==> config.mk <==
export PLATFORM = asap7
export DESIGN_NAME = fifo_mxn_stream_flat
export DESIGN_NICKNAME = d
export VERILOG_FILES = /design/src/rtl/fifo_mxn_stream_pkg.sv /design/src/rtl/fifo_mxn_stream_if.sv /design/src/rtl/fifo_mxn_stream_strobe_evt.sv /design/src/rtl/fifo_mxn_stream.sv /design/src/flat_wrapper.sv
export SDC_FILE = /design/constraint.sdc
export NUM_CORES = 1
export LEC_CHECK = 0
export BUFFER_PORTS_ARGS = -buffer_cell BUFx2_ASAP7_75t_R
export CAP_MARGIN = 5
export CELL_PAD_IN_SITES_DETAIL_PLACEMENT = 1
export CELL_PAD_IN_SITES_GLOBAL_PLACEMENT = 2
export CORE_AREA = 1 1 21.7 21.9
export CORNER = TC
export DETAILED_ROUTE_END_ITERATION = 8
export DIE_AREA = 0 0 22.7 22.9
export GPL_TIMING_DRIVEN = 1
export PLACE_DENSITY_LB_ADDON = 0.1
export SLEW_MARGIN = 40
export SYNTH_ARGS = -nofsm -noshare
export SYNTH_HDL_FRONTEND = slang
export SYNTH_SLANG_ARGS = --single-unit
==> constraint.sdc <==
# times in ps, capacitances in fF
create_clock -name clk -period 390 [get_ports clk]
set_clock_uncertainty 5 [all_clocks]
set_input_delay 39 -clock clk [delete_from_list [all_inputs] [get_ports clk]]
set_output_delay 39 -clock clk [all_outputs]
set_load 0.5 [all_outputs]
==> src/rtl/fifo_mxn_stream_pkg.sv <==
// Shared constants and parameter checks for the fifo_mxn_stream block.
// Holds strobe-mode encodings, count width rule and threshold range checks.
package fifo_pkg;

  localparam int STROBE_LEVEL = 0;
  localparam int STROBE_FALL  = 1;

  function automatic int cnt_w(input int aw);
    return aw + 1;
  endfunction

  function automatic bit afull_ok(input int thr, input int aw);
    return (thr >= 1) && (thr <= (1 << aw));
  endfunction

  function automatic bit aempty_ok(input int thr, input int aw);
    return (thr >= 0) && (thr <= (1 << aw) - 1);
  endfunction

  function automatic bit mode_ok(input int m);
    return (m == STROBE_LEVEL) || (m == STROBE_FALL);
  endfunction

endpackage

==> src/rtl/fifo_mxn_stream_if.sv <==
// Bus-side bundle of fifo_mxn_stream: push/pop strobes, data and status.
// FIFO_ERR_FLAGS_EN adds sticky ovf/udf error flags.
interface fifo_mxn_stream_if #(
  parameter int DW = 8,
  parameter int AW = 4
);
  logic          ien;
  logic [DW-1:0] idat;
  logic          oen;
  logic [DW-1:0] odat;
  logic          odat_vld;
  logic          full;
  logic          empty;
  logic          afull;
  logic          aempty;
  logic [AW:0]   level;
`ifdef FIFO_ERR_FLAGS_EN
  logic          ovf;
  logic          udf;
`endif

  modport master (
    output ien, idat, oen,
    input  odat, odat_vld, full, empty,
    input  afull, aempty, level
`ifdef FIFO_ERR_FLAGS_EN
   ,input  ovf, udf
`endif
  );

  modport slave (
    input  ien, idat, oen,
    output odat, odat_vld, full, empty,
    output afull, aempty, level
`ifdef FIFO_ERR_FLAGS_EN
   ,output ovf, udf
`endif
  );

endinterface

==> src/rtl/fifo_mxn_stream_strobe_evt.sv <==
// Turns a bus request into a push/pop event: level-qualified or
// falling-edge (one cycle later, from a sampled history bit).
module fifo_strobe_evt
  import fifo_pkg::*;
#(
  parameter int STROBE_MODE = STROBE_LEVEL
) (
  input  logic clk,
  input  logic rst,
  input  logic req,
  output logic evt
);

  logic req_q;

  always_ff @(posedge clk) begin
    if (rst) req_q <= 1'b0;
    else     req_q <= req;
  end

  assign evt = (STROBE_MODE == STROBE_FALL)
             ? (req_q & ~req)
             : req;

endmodule

==> src/rtl/fifo_mxn_stream.sv <==
// Parametrised stream FIFO, full 2^AW depth usable, registered pop data.
// Optional FIFO_ERR_FLAGS_EN adds sticky ovf/udf flags.
module fifo_mxn_stream
  import fifo_pkg::*;
#(
  parameter int DW          = 8,
  parameter int AW          = 4,
  parameter int AFULL_THR   = 12,
  parameter int AEMPTY_THR  = 2,
  parameter int STROBE_MODE = 0
) (
  input  logic clk,
  input  logic rst,
  input  logic clr,
  fifo_mxn_stream_if.slave bus
);

  localparam int DEPTH = 1 << AW;
  localparam int CW    = cnt_w(AW);

  generate
    if (!afull_ok(AFULL_THR, AW)) begin : g_bad_afull
      $error("fifo_mxn_stream: AFULL_THR out of range");
    end
    if (!aempty_ok(AEMPTY_THR, AW)) begin : g_bad_aempty
      $error("fifo_mxn_stream: AEMPTY_THR out of range");
    end
    if (!mode_ok(STROBE_MODE)) begin : g_bad_mode
      $error("fifo_mxn_stream: STROBE_MODE out of range");
    end
  endgenerate

  logic [DW-1:0] mem [DEPTH];
  logic [AW-1:0] wptr;
  logic [AW-1:0] rptr;
  logic [CW-1:0] count;

  logic push_evt;
  logic pop_evt;
  logic push_acc;
  logic pop_acc;
  logic is_full;
  logic is_empty;

  fifo_strobe_evt #(.STROBE_MODE(STROBE_MODE)) u_push_evt (
    .clk (clk),
    .rst (rst),
    .req (bus.ien),
    .evt (push_evt)
  );

  fifo_strobe_evt #(.STROBE_MODE(STROBE_MODE)) u_pop_evt (
    .clk (clk),
    .rst (rst),
    .req (bus.oen),
    .evt (pop_evt)
  );

  assign is_full  = (count == CW'(DEPTH));
  assign is_empty = (count == '0);

  // Pop frees a slot in the same edge, so a full FIFO can still take a push
  assign pop_acc  = pop_evt & ~is_empty;
  assign push_acc = push_evt & (~is_full | pop_acc);

  assign bus.full   = is_full;
  assign bus.empty  = is_empty;
  assign bus.afull  = (count >= CW'(AFULL_THR));
  assign bus.aempty = (count <= CW'(AEMPTY_THR));
  assign bus.level  = count;

  always_ff @(posedge clk) begin
    if (!rst && !clr && push_acc) mem[wptr] <= bus.idat;
  end

  always_ff @(posedge clk) begin
    if (rst) begin
      wptr         <= '0;
      rptr         <= '0;
      count        <= '0;
      bus.odat     <= '0;
      bus.odat_vld <= 1'b0;
    end else if (clr) begin
      wptr         <= '0;
      rptr         <= '0;
      count        <= '0;
      bus.odat_vld <= 1'b0;
    end else begin
      bus.odat_vld <= pop_acc;
      if (push_acc) wptr <= wptr + 1'b1;
      if (pop_acc) begin
        bus.odat <= mem[rptr];
        rptr     <= rptr + 1'b1;
      end
      case ({push_acc, pop_acc})
        2'b10:   count <= count + 1'b1;
        2'b01:   count <= count - 1'b1;
        default: count <= count;
      endcase
    end
  end

`ifdef FIFO_ERR_FLAGS_EN
  always_ff @(posedge clk) begin
    if (rst || clr) begin
      bus.ovf <= 1'b0;
      bus.udf <= 1'b0;
    end else begin
      bus.ovf <= bus.ovf | (push_evt & ~push_acc);
      bus.udf <= bus.udf | (pop_evt & ~pop_acc);
    end
  end
`endif

endmodule

==> src/flat_wrapper.sv <==
// flat-port wrapper written by rule: the top's interface ports become plain ports
module fifo_mxn_stream_flat import fifo_pkg::*;
#(
  parameter int DW          = 8,
  parameter int AW          = 4,
  parameter int AFULL_THR   = 12,
  parameter int AEMPTY_THR  = 2,
  parameter int STROBE_MODE = 0
)
  (clk, rst, clr, bus_ien, bus_idat, bus_oen, bus_odat, bus_odat_vld, bus_full, bus_empty, bus_afull, bus_aempty, bus_level);
  fifo_mxn_stream_if #(.DW(DW), .AW(AW)) bus_i ();
  input  logic clk;
  input  logic rst;
  input  logic clr;
  input wire logic [$bits(bus_i.ien)-1:0] bus_ien;
  input wire logic [$bits(bus_i.idat)-1:0] bus_idat;
  input wire logic [$bits(bus_i.oen)-1:0] bus_oen;
  output wire logic [$bits(bus_i.odat)-1:0] bus_odat;
  output wire logic [$bits(bus_i.odat_vld)-1:0] bus_odat_vld;
  output wire logic [$bits(bus_i.full)-1:0] bus_full;
  output wire logic [$bits(bus_i.empty)-1:0] bus_empty;
  output wire logic [$bits(bus_i.afull)-1:0] bus_afull;
  output wire logic [$bits(bus_i.aempty)-1:0] bus_aempty;
  output wire logic [$bits(bus_i.level)-1:0] bus_level;
  assign bus_i.ien = bus_ien;
  assign bus_i.idat = bus_idat;
  assign bus_i.oen = bus_oen;
  assign bus_odat = bus_i.odat;
  assign bus_odat_vld = bus_i.odat_vld;
  assign bus_full = bus_i.full;
  assign bus_empty = bus_i.empty;
  assign bus_afull = bus_i.afull;
  assign bus_aempty = bus_i.aempty;
  assign bus_level = bus_i.level;
  fifo_mxn_stream #(.DW(DW), .AW(AW), .AFULL_THR(AFULL_THR), .AEMPTY_THR(AEMPTY_THR), .STROBE_MODE(STROBE_MODE)) u_core (.clk(clk), .rst(rst), .clr(clr), .bus(bus_i));
endmodule
==> run_results.csv, run 1 <==
group,metric,value,unit
cells_and_area,antenna_cells,0,
worst_setup_path,cp-start-kind,"flop",
cells_and_area,fillers,2105,
pwr,comb_power_share,9.4,%
detailed_routing,wl,2640,µm
cells_and_area,nNetsFinal,817,
placed_design,dp_worst_setup_slack,10.2,ps
grt,grt_max_degree,43,
detailed_routing,dr_wl_m4,138,µm
grt,gr-usage-all-layers,6.35,%
pwr,cellLeakagePower,114,nW
sta,max_freq,2750,MHz
detailed_routing,drt-m2-wl,1290,µm
placed_design,routabilityCongestion,0.534,
pwr,power.switching,0.000242,W
yosys,synth_nets,807,
yosys,synth_flop_cell,"DFFHQNx1",
clock_network,post-cts-setup-buffer-count,0,
run,maxCapViolations,0,
yosys,ys_ff_latch,150,
cells_and_area,final_cell_mix,"NAND2x1, DFFHQNx1, OA21x2, INVx1, AND2x2",
die,die_area,520,µm²
clock_network,cts_buffer_depth,2,
die,std_cell_rows,77,
worst_hold_path,hp-class,"input port to flop",
worst_setup_path,cp-end-kind,"flop",
yosys,yosysSeqAreaShare,41.3,%
worst_setup_path,startpoint,"u_core.bus.level[0]",
sta,fin_setup_tns,0,ps
cells_and_area,seq_area,43.8,µm²
worst_setup_path,cp_max_fo,6,
sta,finalSetupViolations,0,
sta,fin_crit_sh,93.2,%
clock_network,htree_levels,4,
pwr,cellPowerDensity,9700,nW/µm²
pwr,p_total,0.00111,W
sta,slew_viol_final,0,
cells_and_area,area_growth,7.69,%
detailed_routing,avgRoutedWirePerCell,2.73,µm
sta,relSlewSlack,53.0,%
run_status,status,"finished, final reports clean",
yosys,synth_area_per_cell,0.134,µm²
yosys,netlist_top_cells_area,"DFFHQNx1, NAND2x1, OA21x2",
cells_and_area,multi_input_area,52.1,µm²
cells_and_area,layout-drive-gt1-share,40.2,%
pwr,switching_share,21.9,%
detailed_routing,drc_errors,0,
cells_and_area,layout_commonest_cell,"NAND2x1",
clock_network,cts_tree,"built",
yosys,netlist.area_leader.share,41.3,%
yosys,yosys.area.top_type,"DFFHQNx1",
die,start_util,24.7,%
detailed_routing,dr_wl_m3,1180,µm
clock_network,insertion_delay,86,ps
detailed_routing,drt-initial-drc-count,124,
worst_setup_path,critPathKind,"flop to flop",
yosys,synth_cell_types,30,
yosys,synth_area,106,µm²
sta,min_period,363,ps
detailed_routing,firstDrtPassIters,3,
placed_design,hpwl,1770,µm
grt,grt_pass1_vias,6467,
sta,fin_ws,26.7,ps
sta,worst_pin_slew,151,ps
die,ioPinCount,31,
placed_design,dp.cells,932,
grt,grt_overflow,0,
yosys,netlist_instances,792,
clock_network,clock-sinks,150,
grt,grt_pass1_wl,3920,µm
pwr,clockPowerShare,44.8,%
detailed_routing,vias_per_cell,6.95,
die,die_y,22.9,µm
yosys,synth-async-reset-ratio,0,%
yosys,yosysWarnings,1,
pwr,irDropWorstVdd,2.85,mV
clock_network,cts_inserted_buffers,17,
worst_hold_path,min_from,"bus_idat[6]",
sta,hold_violations,0,
sta,rsz0062_at_grt,"no",
pwr,p_seq_share,45.8,%
die,core_area,429,µm²
placed_design,io_buffers,30,
worst_setup_path,critPathArrivalTime,442,ps
clock_network,clk_pin_slew_worst_paths,15,ps
die,die_x,22.7,µm
cells_and_area,utilization,26.6,%
worst_setup_path,reg2reg_from,"u_core.bus.level[0]",
pwr,p_int,0.000864,W
detailed_routing,antenna_left,0,
clock_network,root_buffer,"BUFx4",
worst_setup_path,cp.required,469,ps
cells_and_area,fin_cells,969,
detailed_routing,vias,6730,
final timing paths:
check	to	slack, ps	cells after the start
setup / recovery	u_core.bus.level[3]	27	11
hold reg to reg	u_core.mem[12][5]	60	2
hold / removal	u_core.mem[14][6]	5	2
setup reg to reg	u_core.bus.level[3]	27	11
repair_timing:
| item | 4_1_cts | 5_1_grt |
|---|---|---|
| hold endpoints to repair | 5 | 0 |
| setup endpoints to repair | 0 | 1 |
| gates resized for setup | 0 | 1 |
| hold buffers | 5 | 0 |
logic make-up (layout without fill, tap and decap cells):
logic type      after synthesis  after routing  synth area share [%]
fa+ha+maj                     2              2                 0.386
buf+inv                     128            151                  9.41
flops                       150            150                  41.3
compound gates              236            236                  25.1
simple gates                269            269                  22.7
xor+xnor                      7              7                  1.06
state kept, by name (all words and copies together), names as in the netlist:
signal,flops
u_core.bus.odat_vld,1
u_core.bus.odat,8
u_core.mem,128
u_core.wptr,4
u_core.rptr,4
u_core.bus.level,5
metal layers:
metal  global-route usage, %  vias up  part of all wire [%]
M1                         -     2667                     -
M2                      16.4     3842                    49
M3                      11.6      198                    45
M4                      2.06       23                   5.2
M5                      1.12        0                   1.0
M6                         0        0                     0
M7                         0        -                     0
power groups by stage:
stage / Sequential (W) / Clock [W] / Combinational (W)
floorplan: 0.000518 / 0 / 0.0000885
global route: 0.000506 / 0.000521 / 0.000110
CTS: 0.000506 / 0.000506 / 0.000105
finish: 0.000506 / 0.000496 / 0.000104
global placement: 0.000520 / 0 / 0.000103
detailed placement: 0.000520 / 0 / 0.000104
worst max-delay path: stages (launching register included):
cell and delay [ps]:
DFFHQNx1 64, AND5x2 51, OR3x1 39, INVx2 20
FAx1 30, INVx1 20, FAx1 25, INVx1 20
OAI21x1 10, OA22x2 23, XNOR2x2 34, AND2x2 19
cell type report:
cell class	instances	share of cell area (%)
Sequential cell	150	38.4
Multi-Input combinational cell	514	45.7
Inverter	60	2.33
Clock inverter	1	0.0640
Tap cell	154	3.94
Clock buffer	31	5.28
Timing Repair Buffer	59	4.23
synth_stat cells, types with 2 or more instances:
cell type,count
NAND2x1,164
DFFHQNx1,150
OA21x2,129
INVx1,59
AND2x2,42
OA211x2,41
AO21x1,33
OR3x1,33
BUFx2,28
BUFx3,20
AOI221x1,16
BUFx6f,9
OR2x2,9
OR4x1,9
AO221x1,8
XNOR2x2,7
BUFx12f,6
OAI21x1,5
AND3x1,4
BUFx4f,4
NOR2x1,4
AO31x2,2
FAx1,2
OA22x2,2
stage by stage:
step / hold WS [ps] / cell area, µm²
floorplan: 31.4 / 106
global placement: 55.2 / 107
detailed placement: 55.8 / 107
CTS: 0.341 / 114
global route: 0.386 / 114
finish: 4.70 / 114
Note: power is estimated with default switching activity, not from simulation.
==> run 2, diff against run 1 <==
--- a/config.mk
+++ b/config.mk
@@ -9,10 +9,10 @@
 export CAP_MARGIN = 5
 export CELL_PAD_IN_SITES_DETAIL_PLACEMENT = 1
 export CELL_PAD_IN_SITES_GLOBAL_PLACEMENT = 2
-export CORE_AREA = 1 1 21.7 21.9
+export CORE_AREA = 1 1 17.8 18
 export CORNER = TC
 export DETAILED_ROUTE_END_ITERATION = 8
-export DIE_AREA = 0 0 22.7 22.9
+export DIE_AREA = 0 0 18.8 19
 export GPL_TIMING_DRIVEN = 1
 export PLACE_DENSITY_LB_ADDON = 0.1
 export SLEW_MARGIN = 40
==> constraint.sdc (replaced) <==
# times in ps, capacitances in fF
create_clock -name clk -period 320 [get_ports clk]
set_clock_uncertainty 5 [all_clocks]
set_input_delay 32 -clock clk [delete_from_list [all_inputs] [get_ports clk]]
set_output_delay 32 -clock clk [all_outputs]
set_load 0.5 [all_outputs]
==> run_results.csv, run 2 (same netlist as run 1, synthesis figures left out) <==
group,metric,value,unit
pwr,cellLeakagePower,118,nW
grt,grt_max_degree,43,
die,ioPinCount,31,
worst_setup_path,critPathArrivalTime,396,ps
detailed_routing,avgRoutedWirePerCell,2.43,µm
clock_network,cts_buffer_depth,2,
sta,rsz0062_at_grt,"yes",
die,die_y,19,µm
clock_network,clk_pin_slew_worst_paths,17,ps
cells_and_area,layout_commonest_cell,"NAND2x1",
grt,grt_pass1_vias,6564,
detailed_routing,vias_per_cell,7.20,
worst_setup_path,startpoint,"u_core.bus.level[2]",
sta,min_period,326,ps
worst_setup_path,cp.required,391,ps
grt,use_m4,2.21,%
sta,fin_crit_sh,102,%
detailed_routing,drt-m2-wl,1100,µm
detailed_routing,dr_wl_m3,1070,µm
cells_and_area,final_cell_mix,"NAND2x1, DFFHQNx1, OA21x2, INVx1",
clock_network,root_buffer,"BUFx4",
grt,grt_pass1_wl,3580,µm
cells_and_area,antenna_cells,0,
worst_setup_path,regToRegSetupSlack,-6,ps
clock_network,insertion_delay,86,ps
cells_and_area,area_growth,8.60,%
worst_setup_path,critPathKind,"flop to flop",
die,die_x,18.8,µm
worst_setup_path,ff2ff_path_depth,11,
clock_network,clock-sinks,150,
placed_design,hpwl,1570,µm
worst_hold_path,min_to,"u_core.wptr[2]",
worst_setup_path,reg2reg_from,"u_core.bus.level[2]",
pwr,irDropWorstVdd,4.38,mV
grt,busiest_layer,"M2",
die,start_util,37.8,%
clock_network,cts_inserted_buffers,17,
cells_and_area,design_area,115,µm²
cells_and_area,layout-drive-gt1-share,41.3,%
cells_and_area,multi_input_area,52.1,µm²
sta,slew_viol_final,0,
cells_and_area,fillers,1657,
clock_network,htree_levels,4,
sta,fin_ws,-5.67,ps
detailed_routing,drt-initial-drc-count,134,
sta,finalSetupViolations,1,
placed_design,io_buffers,30,
cells_and_area,seq_area,43.8,µm²
die,die_area,357,µm²
worst_setup_path,cp_max_fo,2,
detailed_routing,wl,2320,µm
pwr,p_total,0.00136,W
worst_hold_path,hp-class,"input port to flop",
placed_design,routabilityCongestion,0.547,
die,std_cell_rows,62,
worst_hold_path,hold_depth,3,
worst_setup_path,reg2reg_to,"u_core.bus.level[3]",
worst_setup_path,cp-start-kind,"flop",
run,maxCapViolations,0,
run_status,violations,"negative setup slack",
worst_hold_path,min_from,"clr",
placed_design,placed_area,108,µm²
detailed_routing,antenna_left,0,
grt,gr-usage-all-layers,8.10,%
pwr,cellPowerDensity,11800,nW/µm²
clock_network,cts_tree,"built",
sta,relSlewSlack,71.7,%
cells_and_area,largest_reg_flops,128,
detailed_routing,vias,6873,
grt,grtUsagem2,20.2,%
sta,max_freq,3070,MHz
sta,hold_violations,0,
die,core_area,280,µm²
detailed_routing,dr_wl_m4,115,µm
detailed_routing,drc_errors,0,
run_status,status,"finished with violations",
cells_and_area,top_register,"u_core.mem",
grt,grt_use_m3,15.6,%
cells_and_area,nNetsFinal,832,
grt,grt_overflow,0,
detailed_routing,firstDrtPassIters,3,
sta,worst_pin_slew,90.6,ps
worst_setup_path,cp-end-kind,"flop",
run 2: cell count changes in the layout (fill, tap and decap cells not counted), sizes merged:
cell  previous run  this run
INV             61        65
BUF             90       101
run 2: what timing repair did:
action | in CTS | in global routing
hold endpoints to repair | 108 | 0
resized for setup | 0 | 0
setup endpoints to repair | 1 | 1
pin swaps | 3 | 0
setup buffers | 1 | 0
gates cloned | 0 | 0
hold buffers | 11 | 0
run 2: final cells by class:
cell class                 instances  share of cell area [%]
clock inverter                     5                   0.406
tap                              124                    3.15
inverter                          60                    2.31
multi-input combinational        514                    45.4
sequential                       150                    38.1
clock buffer                      27                    4.97
timing repair buffer              74                    5.72
run 2: worst max-delay path, cell delays in order (launching register included):
cell	delay (ps)
DFFHQNx1	57
AND5x2	37
OR3x1	34
INVx2	15
FAx1	21
INVx1	19
FAx1	19
INVx1	20
OAI21x1	13
OA22x2	27
XNOR2x2	28
AND2x2	19
run 2: how the worst max path moves through the flow:
stage / to / slack (ps) / cells after the start
after global routing: u_core.bus.level[3] / -15 / 11
after CTS: u_core.bus.level[3] / -6 / 11
after floorplan: u_core.bus.level[3] / -38 / 11
after detailed placement: u_core.bus.level[3] / -12 / 11
after global placement: u_core.bus.level[3] / -5 / 11
final: u_core.bus.level[3] / -6 / 11
run 2: stage by stage:
step,utilization (%),setup slack [ps],cells,TNS [ps],hold WS [ps]
after CTS,41.0,-6.13,954,-6.13,4.31
after global routing,41.0,-15.4,954,-15.4,4.83
after detailed placement,38.5,-11.5,910,-11.5,54.8
after global placement,38.5,-5.26,910,-5.26,54.9
after floorplan,-,-37.9,792,-43.7,24.4
final,41.0,-5.67,954,-5.67,6.17
run 2: layer usage:
metal | share of wire [%] | up-vias
M4 | 5.0 | 27
M7 | 0 | -
M1 | - | 2697
M6 | 0 | 0
M2 | 47 | 3926
M5 | 1.4 | 0
M3 | 46 | 223
run 2: power by group:
| part | leakage, nW | switching, W | internal (W) |
|---|---|---|---|
| logic | 76.6 | 0.0000595 | 0.0000737 |
| registers | 32.6 | 0.0000192 | 0.000597 |
| clock network | 9.14 | 0.000227 | 0.000379 |
==> run 3, diff against run 2 <==
--- a/config.mk
+++ b/config.mk
@@ -18,4 +18,6 @@
 export SLEW_MARGIN = 40
 export SYNTH_ARGS = -nofsm -noshare
 export SYNTH_HDL_FRONTEND = slang
+export SYNTH_HIERARCHICAL = 1
+export SYNTH_MINIMUM_KEEP_SIZE = 0
 export SYNTH_SLANG_ARGS = --single-unit
==> run_results.csv, run 3 <==
group,metric,value,unit
worst_setup_path,slowest_delay,56,ps
detailed_routing,top_layer_used,"M5",
grt,grt_overflow,0,
pwr,clockPowerShare,42.1,%
detailed_routing,drc_errors,0,
yosys,ys_ff_latch,150,
detailed_routing,vias_per_cell,7.01,
worst_setup_path,cp-start-kind,"flop",
sta,holdWs,5.41,ps
pwr,power.switching,0.000319,W
sta,max_freq,3070,MHz
detailed_routing,drt-m2-wl,1150,µm
sta,fin_setup_tns,-5.35,ps
run_status,violations,"negative setup slack",
pwr,p_seq_share,47.5,%
clock_network,cts_resized,0,
clock_network,htree_levels,4,
clock_network,root_buffer,"BUFx4",
worst_setup_path,cpMaxStageDelayCell,"DFFHQNx1",
cells_and_area,fillers,1691,
detailed_routing,firstDrtPassIters,4,
detailed_routing,avgRoutedWirePerCell,2.47,µm
cells_and_area,layout_commonest_cell,"NAND2x1",
cells_and_area,area_growth,8.11,%
grt,grt_pass1_wl,3570,µm
grt,gr-usage-all-layers,8.20,%
yosys,synth_cell_types,30,
cells_and_area,final_cell_mix,"NAND2x1, DFFHQNx1, OA21x2, INVx1, AND2x2",
worst_hold_path,hp-class,"input port to flop",
yosys,synthTopCellsByCount,"NAND2x1, DFFHQNx1, OA21x2",
yosys,yosysMostFrequentCell,"NAND2x1",
die,ioPinCount,31,
yosys,yosysSeqAreaShare,41.3,%
die,die_x,18.8,µm
pwr,p_int,0.000974,W
clock_network,cts_buffer_depth,2,
grt,grt_max_degree,43,
worst_setup_path,cp-end-kind,"flop",
pwr,cellLeakagePower,118,nW
sta,finalSetupViolations,1,
detailed_routing,vias,6699,
placed_design,placed_area,108,µm²
sta,rsz0062_at_grt,"yes",
worst_setup_path,critPathArrivalTime,396,ps
detailed_routing,wl,2360,µm
cells_and_area,nNetsFinal,833,
yosys,synth_area,106,µm²
yosys,yosysWarnings,35,
detailed_routing,dr_wl_m4,85,µm
clock_network,cts_inserted_buffers,17,
cells_and_area,design_area,115,µm²
yosys,netlist_instances,794,
yosys,netlist.area_leader.share,41.3,%
pwr,comb_power_share,10.4,%
sta,fin_ws,-5.35,ps
cells_and_area,antenna_cells,0,
yosys,synth-async-reset-ratio,0,%
sta,min_period,325,ps
sta,slew_viol_final,0,
worst_setup_path,cp.required,391,ps
sta,relSlewSlack,71.1,%
die,core_area,280,µm²
die,die_y,19,µm
pwr,p_total,0.00129,W
sta,fin_crit_sh,102,%
detailed_routing,antenna_left,0,
worst_setup_path,critPathKind,"flop to flop",
clock_network,cts_tree,"built",
detailed_routing,dr_wl_m3,1100,µm
grt,grt_pass1_vias,6291,
pwr,irDropWorstVdd,3.46,mV
yosys,yosys.area.top_type,"DFFHQNx1",
yosys,netlist_top_cells_area,"DFFHQNx1, NAND2x1, OA21x2",
cells_and_area,top_register,"u_core/mem",
detailed_routing,drt-initial-drc-count,117,
clock_network,clk_pin_slew_worst_paths,16,ps
yosys,synth_area_per_cell,0.133,µm²
placed_design,routabilityCongestion,0.547,
cells_and_area,largest_reg_flops,128,
yosys,synth_nets,809,
worst_setup_path,crit_chain,"AND5x2, OR3x1, INVx2, FAx1, INVx1, FAx1, INVx1, OAI21x1, OA22x2, XNOR2x2, AND2x2",
placed_design,io_buffers,30,
run_status,status,"finished with violations",
worst_setup_path,cp_top_family,"simple AND/OR/NAND/NOR gates",
sta,worst_pin_slew,92.5,ps
yosys,synth_flop_cell,"DFFHQNx1",
pwr,cellPowerDensity,11300,nW/µm²
run,maxCapViolations,0,
cells_and_area,utilization,40.9,%
sta,hold_violations,0,
clock_network,clock-sinks,150,
clock_network,insertion_delay,85,ps
worst_setup_path,cp_max_fo,2,
die,start_util,37.8,%
worst_setup_path,path_buf_inv,3,
die,std_cell_rows,62,
placed_design,hpwl,1590,µm
die,die_area,357,µm²
pwr,switching_share,24.6,%
cells_and_area,layout-drive-gt1-share,41.4,%
-- run 3: repair_timing --
| action | in CTS | in global routing |
|---|---|---|
| hold endpoints to repair | 91 | 0 |
| setup buffers | 0 | 1 |
| setup endpoints to repair | 1 | 2 |
| hold buffers | 11 | 0 |
-- run 3: metal layers --
layer,vias up,global-route usage [%]
M1,2699,-
M4,22,2.07
M5,0,1.47
M6,0,0
M3,151,15.5
M2,3827,21.0
M7,-,0
-- run 3: tightest hold or removal path, cell delays in order --
cell,delay (ps)
BUFx2,20
OR2x2,30
OR3x1,18
NAND2x1,8
-- run 3: power by group through the flow --
| stage | Sequential (W) | Combinational [W] | Clock, W |
|---|---|---|---|
| detailed placement | 0.000633 | 0.000132 | 0 |
| finish | 0.000615 | 0.000134 | 0.000544 |
| floorplan | 0.000631 | 0.000107 | 0 |
| CTS | 0.000615 | 0.000135 | 0.000552 |
| global route | 0.000615 | 0.000141 | 0.000570 |
| global placement | 0.000632 | 0.000131 | 0 |
-- run 3: kinds of logic after synthesis --
| logic type | synth area share (%) |
|---|---|
| adders and majority gates | 0.385 |
| buffers and inverters | 9.54 |
| AOI/OAI and AO/OA | 25.2 |
| xor gates and xnor gates | 1.06 |
| and+or+nand+nor | 22.6 |
| DFF | 41.3 |
-- run 3: worst paths after layout --
kind,from,to,slack [ps],cells past startpoint
setup / recovery,u_core/bus.level[3],u_core/bus.level[3],-5,11
hold / removal,clr,u_core/bus.level[2],5,4
setup reg to reg,u_core/bus.level[3],u_core/bus.level[3],-5,11
hold reg to reg,u_core/mem[12][0],u_core/mem[12][0],60,2
-- run 3: layout make-up --
type / instances / area (µm²) / area share, %
inverters: 60 / 2.65 / 2.32
flip-flops and latches: 150 / 43.8 / 38.2
multi-input cells: 514 / 52.1 / 45.5
repair buffers: 75 / 6.95 / 6.07
clock inverters: 12 / 1.08 / 0.942
clock buffers: 20 / 4.36 / 3.81
well taps: 124 / 3.62 / 3.16
-- run 3: metrics by stage --
step                      cells  setup WS [ps]
after floorplan             794          -42.0
after global placement      911          -5.06
after detailed placement    911          -11.4
after CTS                   954          -6.61
after global routing        955          -16.4
final                       955          -5.35
